File: config.mk
export PLATFORM = ihp-sg13g2
export DESIGN_NAME = fetch_sequencer_flat
export DESIGN_NICKNAME = d
export VERILOG_FILES = /design/src/rtl/fetch_sequencer_if.sv /design/src/rtl/fetch_sequencer.sv /design/src/flat_wrapper.sv
export SDC_FILE = /design/constraint.sdc
export NUM_CORES = 1
export LEC_CHECK = 0
export BUFFER_PORTS_ARGS = -buffer_cell sg13g2_buf_2
export CAP_MARGIN = 20
export CORE_ASPECT_RATIO = 0.9
export CORE_MARGIN = 17
export CORE_UTILIZATION = 35
export CTS_CLUSTER_DIAMETER = 150
export DETAILED_ROUTE_END_ITERATION = 10
export PLACE_DENSITY_LB_ADDON = 0.12
export SLEW_MARGIN = 15
export SYNTH_ARGS = -nofsm -noshare
export SYNTH_HDL_FRONTEND = slang
export SYNTH_SLANG_ARGS = --single-unit
File: constraint.sdc
create_clock -name clk -period 1.6 [get_ports clk]
set_input_delay 0.24 -clock clk [delete_from_list [all_inputs] [get_ports clk]]
set_output_delay 0.24 -clock clk [all_outputs]
set_load 0.02 [all_outputs]
File: src/rtl/fetch_sequencer_if.sv
// -----------------------------------------------------------------------------
// fetch_sequencer_if
//
// Bundles the two handshake channels of the fetch sequencer:
//   - instruction-memory request/response (imem_req_*, imem_rsp_*)
//   - fetched-instruction hand-off to decode (instr_*)
//
// Modports:
//   master : the sequencer side (drives requests and instructions)
//   slave  : the environment side (memory and decode)
// -----------------------------------------------------------------------------
interface fetch_sequencer_if;
    logic        imem_req_valid;
    logic        imem_req_ready;
    logic [31:0] imem_req_addr;
    logic        imem_rsp_valid;
    logic [31:0] imem_rsp_data;
    logic        instr_valid;
    logic        instr_ready;
    logic [31:0] instr_data;
    logic [31:0] instr_pc;

    modport master (
        output imem_req_valid,
        output imem_req_addr,
        input  imem_req_ready,
        input  imem_rsp_valid,
        input  imem_rsp_data,
        output instr_valid,
        output instr_data,
        output instr_pc,
        input  instr_ready
    );

    modport slave (
        input  imem_req_valid,
        input  imem_req_addr,
        output imem_req_ready,
        output imem_rsp_valid,
        output imem_rsp_data,
        input  instr_valid,
        input  instr_data,
        input  instr_pc,
        output instr_ready
    );
endinterface

File: src/rtl/fetch_sequencer.sv
// -----------------------------------------------------------------------------
// fetch_sequencer
//
// Owns the program counter. Issues one instruction-memory read at a time,
// captures the response, and offers the word plus its address to decode.
// Applies branch/jump redirects and a level-sensitive halt.
//
// Parameters:
//   RESET_VECTOR : PC value loaded on reset
//   PC_STEP      : increment applied after each non-squashed fetch
//
// Ports:
//   clk             : rising-edge clock
//   reset           : synchronous, active-high reset
//   bus             : memory request/response and decode channels (master)
//   redirect_valid  : single-cycle pulse, branch/jump taken
//   redirect_target : new PC, low two bits dropped
//   halt            : stop fetching at the next instruction boundary
//   halted          : sequencer stopped (leaves only through reset)
//   pc              : current fetch PC
// -----------------------------------------------------------------------------
module fetch_sequencer #(
    parameter logic [31:0] RESET_VECTOR = 32'h0000_0000,
    parameter logic [31:0] PC_STEP      = 32'd4
) (
    input  logic                clk,
    input  logic                reset,
    fetch_sequencer_if.master   bus,
    input  logic                redirect_valid,
    input  logic [31:0]         redirect_target,
    input  logic                halt,
    output logic                halted,
    output logic [31:0]         pc
);

    typedef enum logic [2:0] {
        IDLE,
        REQ,
        WAIT_RSP,
        HOLD,
        HALTED
    } state_t;

    state_t      state_q, state_d;
    logic [31:0] pc_q, pc_d;
    logic        squash_q, squash_d;
    logic [31:0] instr_data_q;
    logic [31:0] instr_pc_q;
    logic        capture;
    logic [31:0] redirect_pc;

    // Word-aligned redirect target.
    assign redirect_pc = redirect_target & 32'hFFFF_FFFC;

    // -------------------------------------------------------------------------
    // Next-state and datapath control
    // -------------------------------------------------------------------------
    always_comb begin
        // NOTE: every signal gets a default before the case so no path leaves
        // one unassigned, which would otherwise infer a latch.
        state_d  = state_q;
        pc_d     = pc_q;
        squash_d = squash_q;
        capture  = 1'b0;

        case (state_q)
            IDLE: begin
                // Redirect beats halt in the same cycle.
                if (redirect_valid) begin
                    pc_d    = redirect_pc;
                    state_d = REQ;
                end else begin
                    state_d = halt ? HALTED : REQ;
                end
            end

            REQ: begin
                // The address may change while the request is unaccepted.
                if (redirect_valid) begin
                    pc_d = redirect_pc;
                end
                if (bus.imem_req_ready) begin
                    state_d = WAIT_RSP;
                    // The old address was accepted; its response is stale.
                    squash_d = redirect_valid;
                end
            end

            WAIT_RSP: begin
                if (bus.imem_rsp_valid) begin
                    if (squash_q || redirect_valid) begin
                        // Stale response: drop it and fetch from pc, which
                        // already holds the latest target.
                        squash_d = 1'b0;
                        state_d  = REQ;
                        if (redirect_valid) begin
                            pc_d = redirect_pc;
                        end
                    end else begin
                        capture = 1'b1;
                        pc_d    = pc_q + PC_STEP;
                        state_d = HOLD;
                    end
                end else if (redirect_valid) begin
                    squash_d = 1'b1;
                    pc_d     = redirect_pc;
                end
            end

            HOLD: begin
                if (redirect_valid) begin
                    // Held instruction is on the wrong path; drop it whether
                    // or not decode took it this cycle.
                    pc_d    = redirect_pc;
                    state_d = REQ;
                end else if (bus.instr_ready) begin
                    state_d = halt ? HALTED : REQ;
                end
            end

            HALTED: begin
                state_d = HALTED;
            end

            default: begin
                state_d = IDLE;
            end
        endcase
    end

    // -------------------------------------------------------------------------
    // State and datapath registers
    // -------------------------------------------------------------------------
    always_ff @(posedge clk) begin
        // NOTE: non-blocking assignments so every register samples the values
        // from before this edge, independent of statement order.
        if (reset) begin
            state_q      <= IDLE;
            pc_q         <= RESET_VECTOR;
            squash_q     <= 1'b0;
            instr_data_q <= '0;
            instr_pc_q   <= '0;
        end else begin
            state_q  <= state_d;
            pc_q     <= pc_d;
            squash_q <= squash_d;
            if (capture) begin
                instr_data_q <= bus.imem_rsp_data;
                instr_pc_q   <= pc_q;
            end
        end
    end

    // -------------------------------------------------------------------------
    // Outputs: registers or direct state decode only
    // -------------------------------------------------------------------------
    assign bus.imem_req_valid = (state_q == REQ);
    assign bus.imem_req_addr  = pc_q;
    assign bus.instr_valid    = (state_q == HOLD);
    assign bus.instr_data     = instr_data_q;
    assign bus.instr_pc       = instr_pc_q;
    assign halted             = (state_q == HALTED);
    assign pc                 = pc_q;

endmodule

File: src/flat_wrapper.sv
// flat-port wrapper written by rule: the top's interface ports become plain ports
module fetch_sequencer_flat 
#(
    parameter logic [31:0] RESET_VECTOR = 32'h0000_0000,
    parameter logic [31:0] PC_STEP      = 32'd4
)
  (clk, reset, redirect_valid, redirect_target, halt, halted, pc, bus_imem_req_valid, bus_imem_req_addr, bus_imem_req_ready, bus_imem_rsp_valid, bus_imem_rsp_data, bus_instr_valid, bus_instr_data, bus_instr_pc, bus_instr_ready);
  fetch_sequencer_if bus_i ();
  input  logic clk;
  input  logic reset;
  input  logic redirect_valid;
  input  logic [31:0] redirect_target;
  input  logic halt;
  output logic halted;
  output logic [31:0] pc;
  output wire logic [$bits(bus_i.imem_req_valid)-1:0] bus_imem_req_valid;
  output wire logic [$bits(bus_i.imem_req_addr)-1:0] bus_imem_req_addr;
  input wire logic [$bits(bus_i.imem_req_ready)-1:0] bus_imem_req_ready;
  input wire logic [$bits(bus_i.imem_rsp_valid)-1:0] bus_imem_rsp_valid;
  input wire logic [$bits(bus_i.imem_rsp_data)-1:0] bus_imem_rsp_data;
  output wire logic [$bits(bus_i.instr_valid)-1:0] bus_instr_valid;
  output wire logic [$bits(bus_i.instr_data)-1:0] bus_instr_data;
  output wire logic [$bits(bus_i.instr_pc)-1:0] bus_instr_pc;
  input wire logic [$bits(bus_i.instr_ready)-1:0] bus_instr_ready;
  assign bus_imem_req_valid = bus_i.imem_req_valid;
  assign bus_imem_req_addr = bus_i.imem_req_addr;
  assign bus_i.imem_req_ready = bus_imem_req_ready;
  assign bus_i.imem_rsp_valid = bus_imem_rsp_valid;
  assign bus_i.imem_rsp_data = bus_imem_rsp_data;
  assign bus_instr_valid = bus_i.instr_valid;
  assign bus_instr_data = bus_i.instr_data;
  assign bus_instr_pc = bus_i.instr_pc;
  assign bus_i.instr_ready = bus_instr_ready;
  fetch_sequencer #(.RESET_VECTOR(RESET_VECTOR), .PC_STEP(PC_STEP)) u_core (.clk(clk), .reset(reset), .bus(bus_i), .redirect_valid(redirect_valid), .redirect_target(redirect_target), .halt(halt), .halted(halted), .pc(pc));
endmodule
==> results.json, run 1 <==
{
  "insertion_delay_ns": 0.30,
  "skew_ns": 0.00499,
  "crit_path_max_fanout": 7,
  "syn_inst": 645,
  "slew_viol_final": 0,
  "post-route-drc-count": 0,
  "crit_required_ns": 1.78,
  "p_leak_uw": 0.937,
  "ir_drop_v": 0.0130,
  "r2r-start": "u_core.bus.imem_req_addr[8]$_SDFFE_PP0P_",
  "outcome": "complete, but fails checks",
  "layout_commonest_cell": "buf_2",
  "drt_iter0_drc": 219,
  "ant_nets": 0,
  "cap_viol_max_count": 0,
  "dp_hpwl_mm": 20.8,
  "tns_ns": 0,
  "cts_tree": "done",
  "gp_congestion": 0.567,
  "worst_pin_slew_ns": 0.330,
  "syn-cell-area_mm2": 0.00976,
  "final_cell_mix": "buf_2, nand2_1, dfrbpq_1, tiehi, buf_1",
  "cts_resized": 0,
  "die_h_um": 192,
  "synth_flop_cell": "dfrbpq_1",
  "pre_cts_ws_ns": 0.108,
  "min-delay-path-class": "primary input to register",
  "avgViaCountPerCell": 5.35,
  "period_needed_ns": 1.48,
  "avgRoutedWirePerCell_um": 25.6,
  "hold_viol_final": 0,
  "synth_warnings": 1,
  "setup_viol": 0,
  "grt_setup_unrepaired": "no",
  "start_kind": "register",
  "ios": 202,
  "grt_pass1_vias": 5561,
  "seq_area_frac_synth": 0.502,
  "h-tree-depth": 4,
  "pwr_density_cell_mw_per_mm2": 487,
  "core-area_mm2": 0.0272,
  "finalWorstSetupSlack_ns": 0.123,
  "endpoint_kind": "register",
  "initial_core_util": 0.359,
  "syn_avg_cell_area_um2": 15.1,
  "grt_overflow": 0,
  "area_growth_pct": 34.0,
  "post-route-util": 0.480,
  "critical_path_class": "register to register",
  "drv_fanout": 1,
  "clock-sinks": 100,
  "failed_checks": "fanout limit",
  "routed_wl_mm": 25.2,
  "slew_headroom": 0.868,
  "num_vias": 5281,
  "portBuffers": 199,
  "max_freq_mhz": 677,
  "rows": 41,
  "dr.pass1.iters": 4,
  "crit_start": "u_core.bus.imem_req_addr[8]$_SDFFE_PP0P_",
  "antenna_found_initial": 0,
  "cts_buffers": 17,
  "drive_gt1_frac": 0.234,
  "synth_seq_cells": 100,
  "cts_buffer_depth": 2,
  "die_w_um": 210,
  "cts-root-buf": "buf_8",
  "grt_pass1_wl_mm": 38.6,
  "min_from": "reset",
  "tap_cells": 0,
  "die_area_mm2": 0.0404,
  "grt_max_degree": 17,
  "min_period_over_period": 0.923,
  "cts.clk_slew.worst_paths_ns": 0.03,
  "antenna-diode-count": 0,
  "grt_util_all_layers": 0.0832,
  "arrival_ns": 1.65,
  "nNetsFinal": 1049,
  "ys_types": 36
}
-- area by class of cell --
type	instances	area, um2
multi-input combinational	438	3970
clock buffer	17	749
sequential	100	4900
timing repair buffer	300	2550
tie	100	726
clock inverter	12	65.3
inverter	21	114
fill	1717	14100
-- cell families (layout without fill, tap and decap cells) --
group	count (synthesis)	count (layout)	synth area share
XOR/XNOR	4	4	0.00595
buffers and inverters	106	350	0.0905
AND/OR/NAND/NOR	274	274	0.236
other	1	100	0.000743
flip-flops	100	100	0.502
AO/OA/AOI/OAI	157	157	0.160
multiplexers	3	3	0.00558
-- critical path, cell delays in order, from the launching register on --
cell	delay [ns]
dfrbpq_1	0.25
nand4_1	0.28
or2_2	0.23
nor4_2	0.32
and4_1	0.24
nor3_1	0.04
-- what timing repair did --
action,4_1_cts,5_1_grt
hold buffers,0,0
setup buffers,0,5
endpoints found under the setup margin,0,19
-- report_power, final --
part	total [uW]	internal (uW)	switching [uW]
Combinational	570	209	362
Clock	2280	1520	757
Sequential	3530	3480	49.7
-- through the flow --
stage               area (um2)  hold slack, ns  cells  total power (uW)
CTS                      13000          0.0750    983              6440
finish                   13100          0.0976    988              6380
detailed placement       12200           0.289    954              4130
global placement         12200           0.284    954              4120
global route             13100          0.0795    988              6590
floorplan                10500           0.283    744              3900
-- per-layer routing --
layer	global-route usage	up-vias	routed length, um
Metal5	0	-	24
Metal4	0	2	577
Metal3	0.139	100	11700
Metal2	0.201	2345	12900
Metal1	-	2834	-
-- cells in the mapped netlist (10+ instances only) --
library cell / number / area (um2)
nand3_1: 18 / 163
a22oi_1: 10 / 108
a21oi_1: 90 / 816
dfrbpq_1: 100 / 4900
nand4_1: 16 / 174
inv_1: 21 / 114
buf_1: 61 / 443
nand2_1: 144 / 1050
and2_1: 11 / 99.8
o21ai_1: 33 / 299
a221oi_1: 14 / 203
buf_2: 13 / 118
nor2_1: 31 / 225
nor3_1: 16 / 145
-- registers in the layout, summed over array words and instances, names as in the netlist --
| name | flops |
|---|---|
| u_core.state_q | 3 |
| u_core.bus.instr_data | 32 |
| u_core.bus.imem_req_addr | 32 |
| u_core.bus.instr_pc | 32 |
| u_core.squash_q | 1 |
-- path summary, 6_finish.rpt --
check | to | slack, ns | depth (start not counted)
max | u_core.bus.imem_req_addr[28]$_SDFFE_PP0P_ | 0.12 | 5
min | u_core.bus.instr_data[26]$_SDFFE_PP0P_ | 0.1 | 2
max reg2reg | u_core.bus.imem_req_addr[28]$_SDFFE_PP0P_ | 0.12 | 5
min reg2reg | u_core.bus.instr_data[0]$_SDFFE_PP0P_ | 0.30 | 2
(Power assumes the default switching activity.)
==> run 2, diff against run 1 <==
Settings changed: ABC_AREA set to 1.
==> run 2 against run 1 <==
Against the previous run:
- utilization rose by 2.7 points
- the run ends with fanout limit, setup timing unresolved
- sequential cell count is the same
- critical path type unchanged
- synthesized cell count fell by 6.4%
- routed wire length decreased by 2.0%
- register-to-register slack worse by 0.51 ns
- largest cell class unchanged
- area after synthesis shrank 5.3%
- worst hold slack better by 0.0016 ns
- critical endpoint is now u_core.bus.imem_req_addr[30]$_SDFFE_PP0P_
- total power rose by 22%
==> results.json, run 2 <==
{
  "avgRoutedWirePerCell_um": 25.3,
  "crit_chain": "nand2_2 > nor3_2 > nand4_1 > nor3_2 > nand4_1 > nor3_2 > nand4_1 > nor3_2 > nand4_1 > nor3_2 > nand2_1 > nand2_1 > nand3_1 > a21oi_2",
  "grt_util_metal2": 0.197,
  "clock-sinks": 100,
  "nNetsFinal": 1037,
  "synth_common_cells": "dfrbpq_1, inv_1, o21ai_1",
  "syn_avg_cell_area_um2": 15.3,
  "dp_hpwl_mm": 20.3,
  "die_h_um": 188,
  "ys_types": 25,
  "crit_path_max_fanout": 4,
  "insertion_delay_ns": 0.30,
  "h-tree-depth": 4,
  "ios": 202,
  "grt_pass1_vias": 5460,
  "grt_setup_unrepaired": "yes",
  "skew_ns": 0.00518,
  "gp_congestion": 0.537,
  "synthTopCellsByArea": "dfrbpq_1, o21ai_1, a21oi_1",
  "rrSetupSlack_ns": -0.39,
  "ir_drop_v": 0.00700,
  "seq_area_frac_synth": 0.530,
  "slew_viol_final": 0,
  "grt_util_all_layers": 0.0850,
  "syn-cell-area_mm2": 0.00925,
  "die_w_um": 205,
  "failed_checks": "fanout limit, setup timing",
  "initial_core_util": 0.358,
  "synth_warnings": 1,
  "worst_pin_slew_ns": 0.281,
  "post-route-util": 0.507,
  "max_freq_mhz": 503,
  "cts-root-buf": "buf_8",
  "dr.pass1.iters": 4,
  "cap_viol_max_count": 0,
  "setup_viol": 15,
  "p_leak_uw": 0.855,
  "critPathMaxStageDelay_ns": 0.19,
  "layout_commonest_cell": "buf_2",
  "ant_nets": 0,
  "path_buf_inv": 0,
  "yosysMostFrequentCell": "dfrbpq_1",
  "portBuffers": 199,
  "grt_max_degree": 17,
  "drive_gt1_frac": 0.276,
  "cts.clk_slew.worst_paths_ns": 0.03,
  "tap_cells": 0,
  "num_vias": 5092,
  "antenna_found_initial": 0,
  "cts_buffers": 17,
  "min-delay-path-class": "primary input to register",
  "avgViaCountPerCell": 5.20,
  "outcome": "complete, but fails checks",
  "cp_slowest_cell": "dfrbpq_2",
  "die_area_mm2": 0.0387,
  "cts_tree": "done",
  "crit_family": "simple AND/OR/NAND/NOR gates",
  "finalWorstSetupSlack_ns": -0.387,
  "slew_headroom": 0.888,
  "grt_pass1_wl_mm": 37.4,
  "post-route-drc-count": 0,
  "syn_inst": 604,
  "hold_viol_final": 0,
  "min_period_over_period": 1.24,
  "start_kind": "register",
  "pwr_density_cell_mw_per_mm2": 595,
  "fill_cells": 1594,
  "yosysTopAreaCellShare": 0.530,
  "core-area_mm2": 0.0258,
  "cpMostUsedCell": "nor3_2",
  "grt_overflow": 0,
  "antenna-diode-count": 0,
  "grt.busiest_layer": "Metal2",
  "crit_required_ns": 1.78,
  "arrival_ns": 2.16,
  "yosysTopAreaCell": "dfrbpq_1",
  "final_cell_mix": "buf_2, buf_1, tiehi, inv_1, dfrbpq_1",
  "routed_wl_mm": 24.8,
  "area_growth_pct": 41.7,
  "grt_util_metal3": 0.147,
  "metal4_usage": 0.000794,
  "drt_iter0_drc": 187,
  "rows": 40,
  "cts_buffer_depth": 2,
  "synth_flop_cell": "dfrbpq_1",
  "drv_fanout": 1,
  "endpoint_kind": "register",
  "period_needed_ns": 1.99,
  "critical_path_class": "register to register",
  "synth_seq_cells": 100,
  "timing.hold.ws_ns": 0.0992
}
[run 2: cell count changes in the layout (fill, tap and decap cells not counted), moves of 8 or more]
cell | before | now
nand2_1 | 144 | 19
inv_1 | 33 | 99
o21ai_1 | 33 | 79
a221oi_1 | 14 | 32
a21oi_1 | 90 | 73
nor2_1 | 31 | 46
nand4_1 | 16 | 4
and2_1 | 11 | 0
a22oi_1 | 10 | 20
nor4_1 | 8 | 0
[run 2: worst paths after layout]
| kind | startpoint | to | cells after the start |
|---|---|---|---|
| max | u_core.bus.imem_req_addr[3]$_SDFFE_PP0P_ | u_core.bus.imem_req_addr[30]$_SDFFE_PP0P_ | 14 |
| min | bus_imem_rsp_data[19] | u_core.bus.instr_data[19]$_SDFFE_PP0P_ | 3 |
| max reg2reg | u_core.bus.imem_req_addr[3]$_SDFFE_PP0P_ | u_core.bus.imem_req_addr[30]$_SDFFE_PP0P_ | 14 |
| min reg2reg | u_core.bus.instr_pc[15]$_SDFFE_PP0P_ | u_core.bus.instr_pc[15]$_SDFFE_PP0P_ | 2 |
[run 2: repair_timing]
action | 4_1_cts | 5_1_grt
hold buffers | 0 | 0
setup buffers | 25 | 11
setup endpoints to repair | 39 | 82
endpoints found under the hold margin | 0 | 0
resized for setup | 17 | 23
pin swaps | 4 | 9
[run 2: layout make-up]
cell class	instances	area, um2	share of cell area
multi-input combinational	341	3310	0.253
inverter	90	506	0.0386
tie	100	726	0.0554
clock inverter	12	65.3	0.00498
timing repair buffer	316	2820	0.215
clock buffer	20	771	0.0588
sequential	100	4910	0.374
[run 2: kinds of logic after synthesis]
| logic type | count (synthesis) | synth area share |
|---|---|---|
| flip-flops | 100 | 0.530 |
| XOR/XNOR | 2 | 0.00314 |
| other | 1 | 0.000785 |
| AND/OR/NAND/NOR | 129 | 0.117 |
| buffers and inverters | 162 | 0.119 |
| AO/OA/AOI/OAI | 210 | 0.230 |
[run 2: layer usage]
metal	vias up	routed length (um)	part of all wire
Metal5	-	0	0
Metal4	0	398	0.016
Metal3	73	11600	0.47
Metal2	2269	12800	0.52
Metal1	2750	-	-
[run 2: tightest hold or removal path, stage by stage]
cell	delay, ns
buf_2	0.06
inv_1	0.03
a21oi_1	0.04
[run 2: stage by stage]
stage	cells	total power, uW	cell area [um2]	setup TNS, ns	worst slack (ns)
after CTS	985	7860	13100	-5.08	-0.384
final	979	7810	13100	-3.64	-0.387
after global routing	979	8160	13100	-7.29	-0.675
after global placement	931	5470	12000	-1.76	-0.239
after floorplan	703	4850	9980	-3.84	-0.482
after detailed placement	931	5490	12000	-3.61	-0.370
[run 2: power breakdown]
group          switching, uW  internal (uW)
sequential               161           3810
combinational            954            564
clock                    780           1540
==> run 3, diff against run 2 <==
Settings changed: PLACE_DENSITY_LB_ADDON 0.12 to 0.2, TNS_END_PERCENT set to 1.
==> run 3 against run 2 <==
Against the previous run:
- highest routed layer is now Metal5
- cell count decreased by 1.4%
- routed wire length decreased by 2.8%
- register-to-register slack about the same
- the flow still finishes with violations (fanout limit, setup timing)
- worst hold slack about the same
- non-clock buffer count decreased by 14
- largest cell class unchanged
==> results.json, run 3 (synthesis gave the netlist of run 2 again) <==
{
  "outcome": "complete, but fails checks",
  "failed_checks": "fanout limit, setup timing",
  "cts-root-buf": "buf_8",
  "die_h_um": 188,
  "grt_pass1_wl_mm": 36.3,
  "slew_viol_final": 0,
  "cts.clk_slew.worst_paths_ns": 0.03,
  "tns_ns": -3.65,
  "ios": 202,
  "timing.hold.ws_ns": 0.0989,
  "grt_overflow": 0,
  "antenna-diode-count": 0,
  "combinationalPowerShare": 0.196,
  "nNetsFinal": 1023,
  "slew_headroom": 0.876,
  "core-area_mm2": 0.0258,
  "avgRoutedWirePerCell_um": 24.9,
  "cts_buffer_depth": 2,
  "rrSetupSlack_ns": -0.40,
  "clkPwrFrac": 0.296,
  "cpMostUsedCell": "nor3_2",
  "antenna_found_initial": 0,
  "min_from": "bus_imem_rsp_data[20]",
  "r2r-start": "u_core.bus.imem_req_addr[5]$_SDFFE_PP0P_",
  "pwr_density_cell_mw_per_mm2": 601,
  "cts_buffers": 17,
  "arrival_ns": 2.17,
  "routed_wl_mm": 24.1,
  "crit_start": "u_core.bus.imem_req_addr[5]$_SDFFE_PP0P_",
  "tap_cells": 0,
  "drv_fanout": 1,
  "setup_viol": 15,
  "grt_setup_unrepaired": "yes",
  "layout_commonest_cell": "buf_2",
  "initial_core_util": 0.358,
  "start_kind": "register",
  "cp_slowest_cell": "nor3_2",
  "insertion_delay_ns": 0.30,
  "skew_ns": 0.00829,
  "critical_path_class": "register to register",
  "period_needed_ns": 2.00,
  "dp_cells": 930,
  "die_w_um": 205,
  "crit_chain": "inv_2 > nor3_2 > nand4_1 > nor3_2 > nand4_1 > nor3_2 > nand4_1 > nor3_2 > nand4_1 > nor3_2 > nand2_1 > nand2_1 > nand3_1 > a21oi_2",
  "internal_power_uw": 5920,
  "worst_pin_slew_ns": 0.312,
  "grt_util_metal2": 0.199,
  "rows": 40,
  "min-delay-path-class": "primary input to register",
  "grt_pass1_vias": 5217,
  "min_period_over_period": 1.25,
  "fin_cells": 965,
  "post-route-drc-count": 0,
  "avgViaCountPerCell": 5.23,
  "cts_hold_buf": 0,
  "h-tree-depth": 4,
  "drt_iter0_drc": 305,
  "grt_max_degree": 17,
  "dp_hpwl_mm": 19.8,
  "endpoint_kind": "register",
  "power_frac_seq": 0.508,
  "crit_path_max_fanout": 4,
  "place_area_mm2": 0.0120,
  "switching_share": 0.241,
  "ir_drop_v": 0.00802,
  "path_buf_inv": 1,
  "dr.pass1.iters": 4,
  "clock-sinks": 100,
  "area_growth_pct": 40.1,
  "finalWorstSetupSlack_ns": -0.397,
  "final_cell_mix": "buf_2, inv_1, tiehi, dfrbpq_1, buf_1",
  "cap_viol_max_count": 0,
  "die_area_mm2": 0.0387,
  "p_switching_uw": 1880,
  "hold_viol_final": 0,
  "grt.busiest_layer": "Metal2",
  "stdcell_area_mm2": 0.0130,
  "metal4_usage": 0,
  "p_leak_uw": 0.870,
  "grt_util_metal3": 0.139,
  "gp_congestion": 0.525,
  "portBuffers": 199,
  "max_freq_mhz": 501,
  "power.total_uw": 7790,
  "crit_family": "simple AND/OR/NAND/NOR gates",
  "critPathMaxStageDelay_ns": 0.20,
  "cts_tree": "done",
  "grt_util_all_layers": 0.0833,
  "ant_nets": 0,
  "drive_gt1_frac": 0.272,
  "crit_required_ns": 1.78,
  "num_vias": 5045
}
-- run 3: power groups by stage --
stage / Combinational, uW / Clock, uW / Sequential, uW
after floorplan: 745 / 0 / 4110
after global placement: 1510 / 0 / 3980
after detailed placement: 1510 / 0 / 3990
after CTS: 1530 / 2360 / 3960
after global routing: 1690 / 2460 / 3990
final: 1530 / 2310 / 3960
-- run 3: worst register-to-register path, stage by stage, from the launching register on --
cell      delay, ns
dfrbpq_2       0.19
inv_2          0.04
nor3_2         0.11
nand4_1        0.16
nor3_2         0.15
nand4_1        0.18
nor3_2         0.12
nand4_1        0.16
nor3_2         0.12
nand4_1        0.16
nor3_2         0.20
nand2_1        0.08
nand2_1        0.04
nand3_1        0.09
a21oi_2        0.07
-- run 3: per-stage QoR --
step | utilization | setup slack [ns]
after global routing | 0.502 | -0.614
after floorplan | - | -0.519
after detailed placement | 0.466 | -0.378
final | 0.502 | -0.397
after global placement | 0.465 | -0.258
after CTS | 0.499 | -0.371
-- run 3: worst paths after layout --
| kind | end | cells past startpoint |
|---|---|---|
| worst max-delay path | u_core.bus.imem_req_addr[30]$_SDFFE_PP0P_ | 14 |
| worst min-delay path | u_core.bus.instr_data[20]$_SDFFE_PP0P_ | 3 |
| worst max register to register | u_core.bus.imem_req_addr[30]$_SDFFE_PP0P_ | 14 |
| worst min register to register | u_core.bus.instr_pc[15]$_SDFFE_PP0P_ | 2 |
-- run 3: layout make-up --
type / count / area, um2
repair buffers: 302 / 2720
multi-input cells: 341 / 3280
inverters: 90 / 497
fillers: 1573 / 12900
clock buffers: 20 / 771
clock inverters: 12 / 65.3
flip-flops and latches: 100 / 4910
tie cells: 100 / 726
-- run 3: repair_timing --
item,4_1_cts,5_1_grt
endpoints found under the hold margin,0,0
pin swaps,0,1
resized for setup,8,13
setup endpoints to repair,23,62
setup buffers,0,3
-- run 3: routing by layer --
layer	up-vias	wire length (um)
Metal3	58	11000
Metal1	2734	-
Metal2	2250	12600
Metal4	3	404
Metal5	-	13
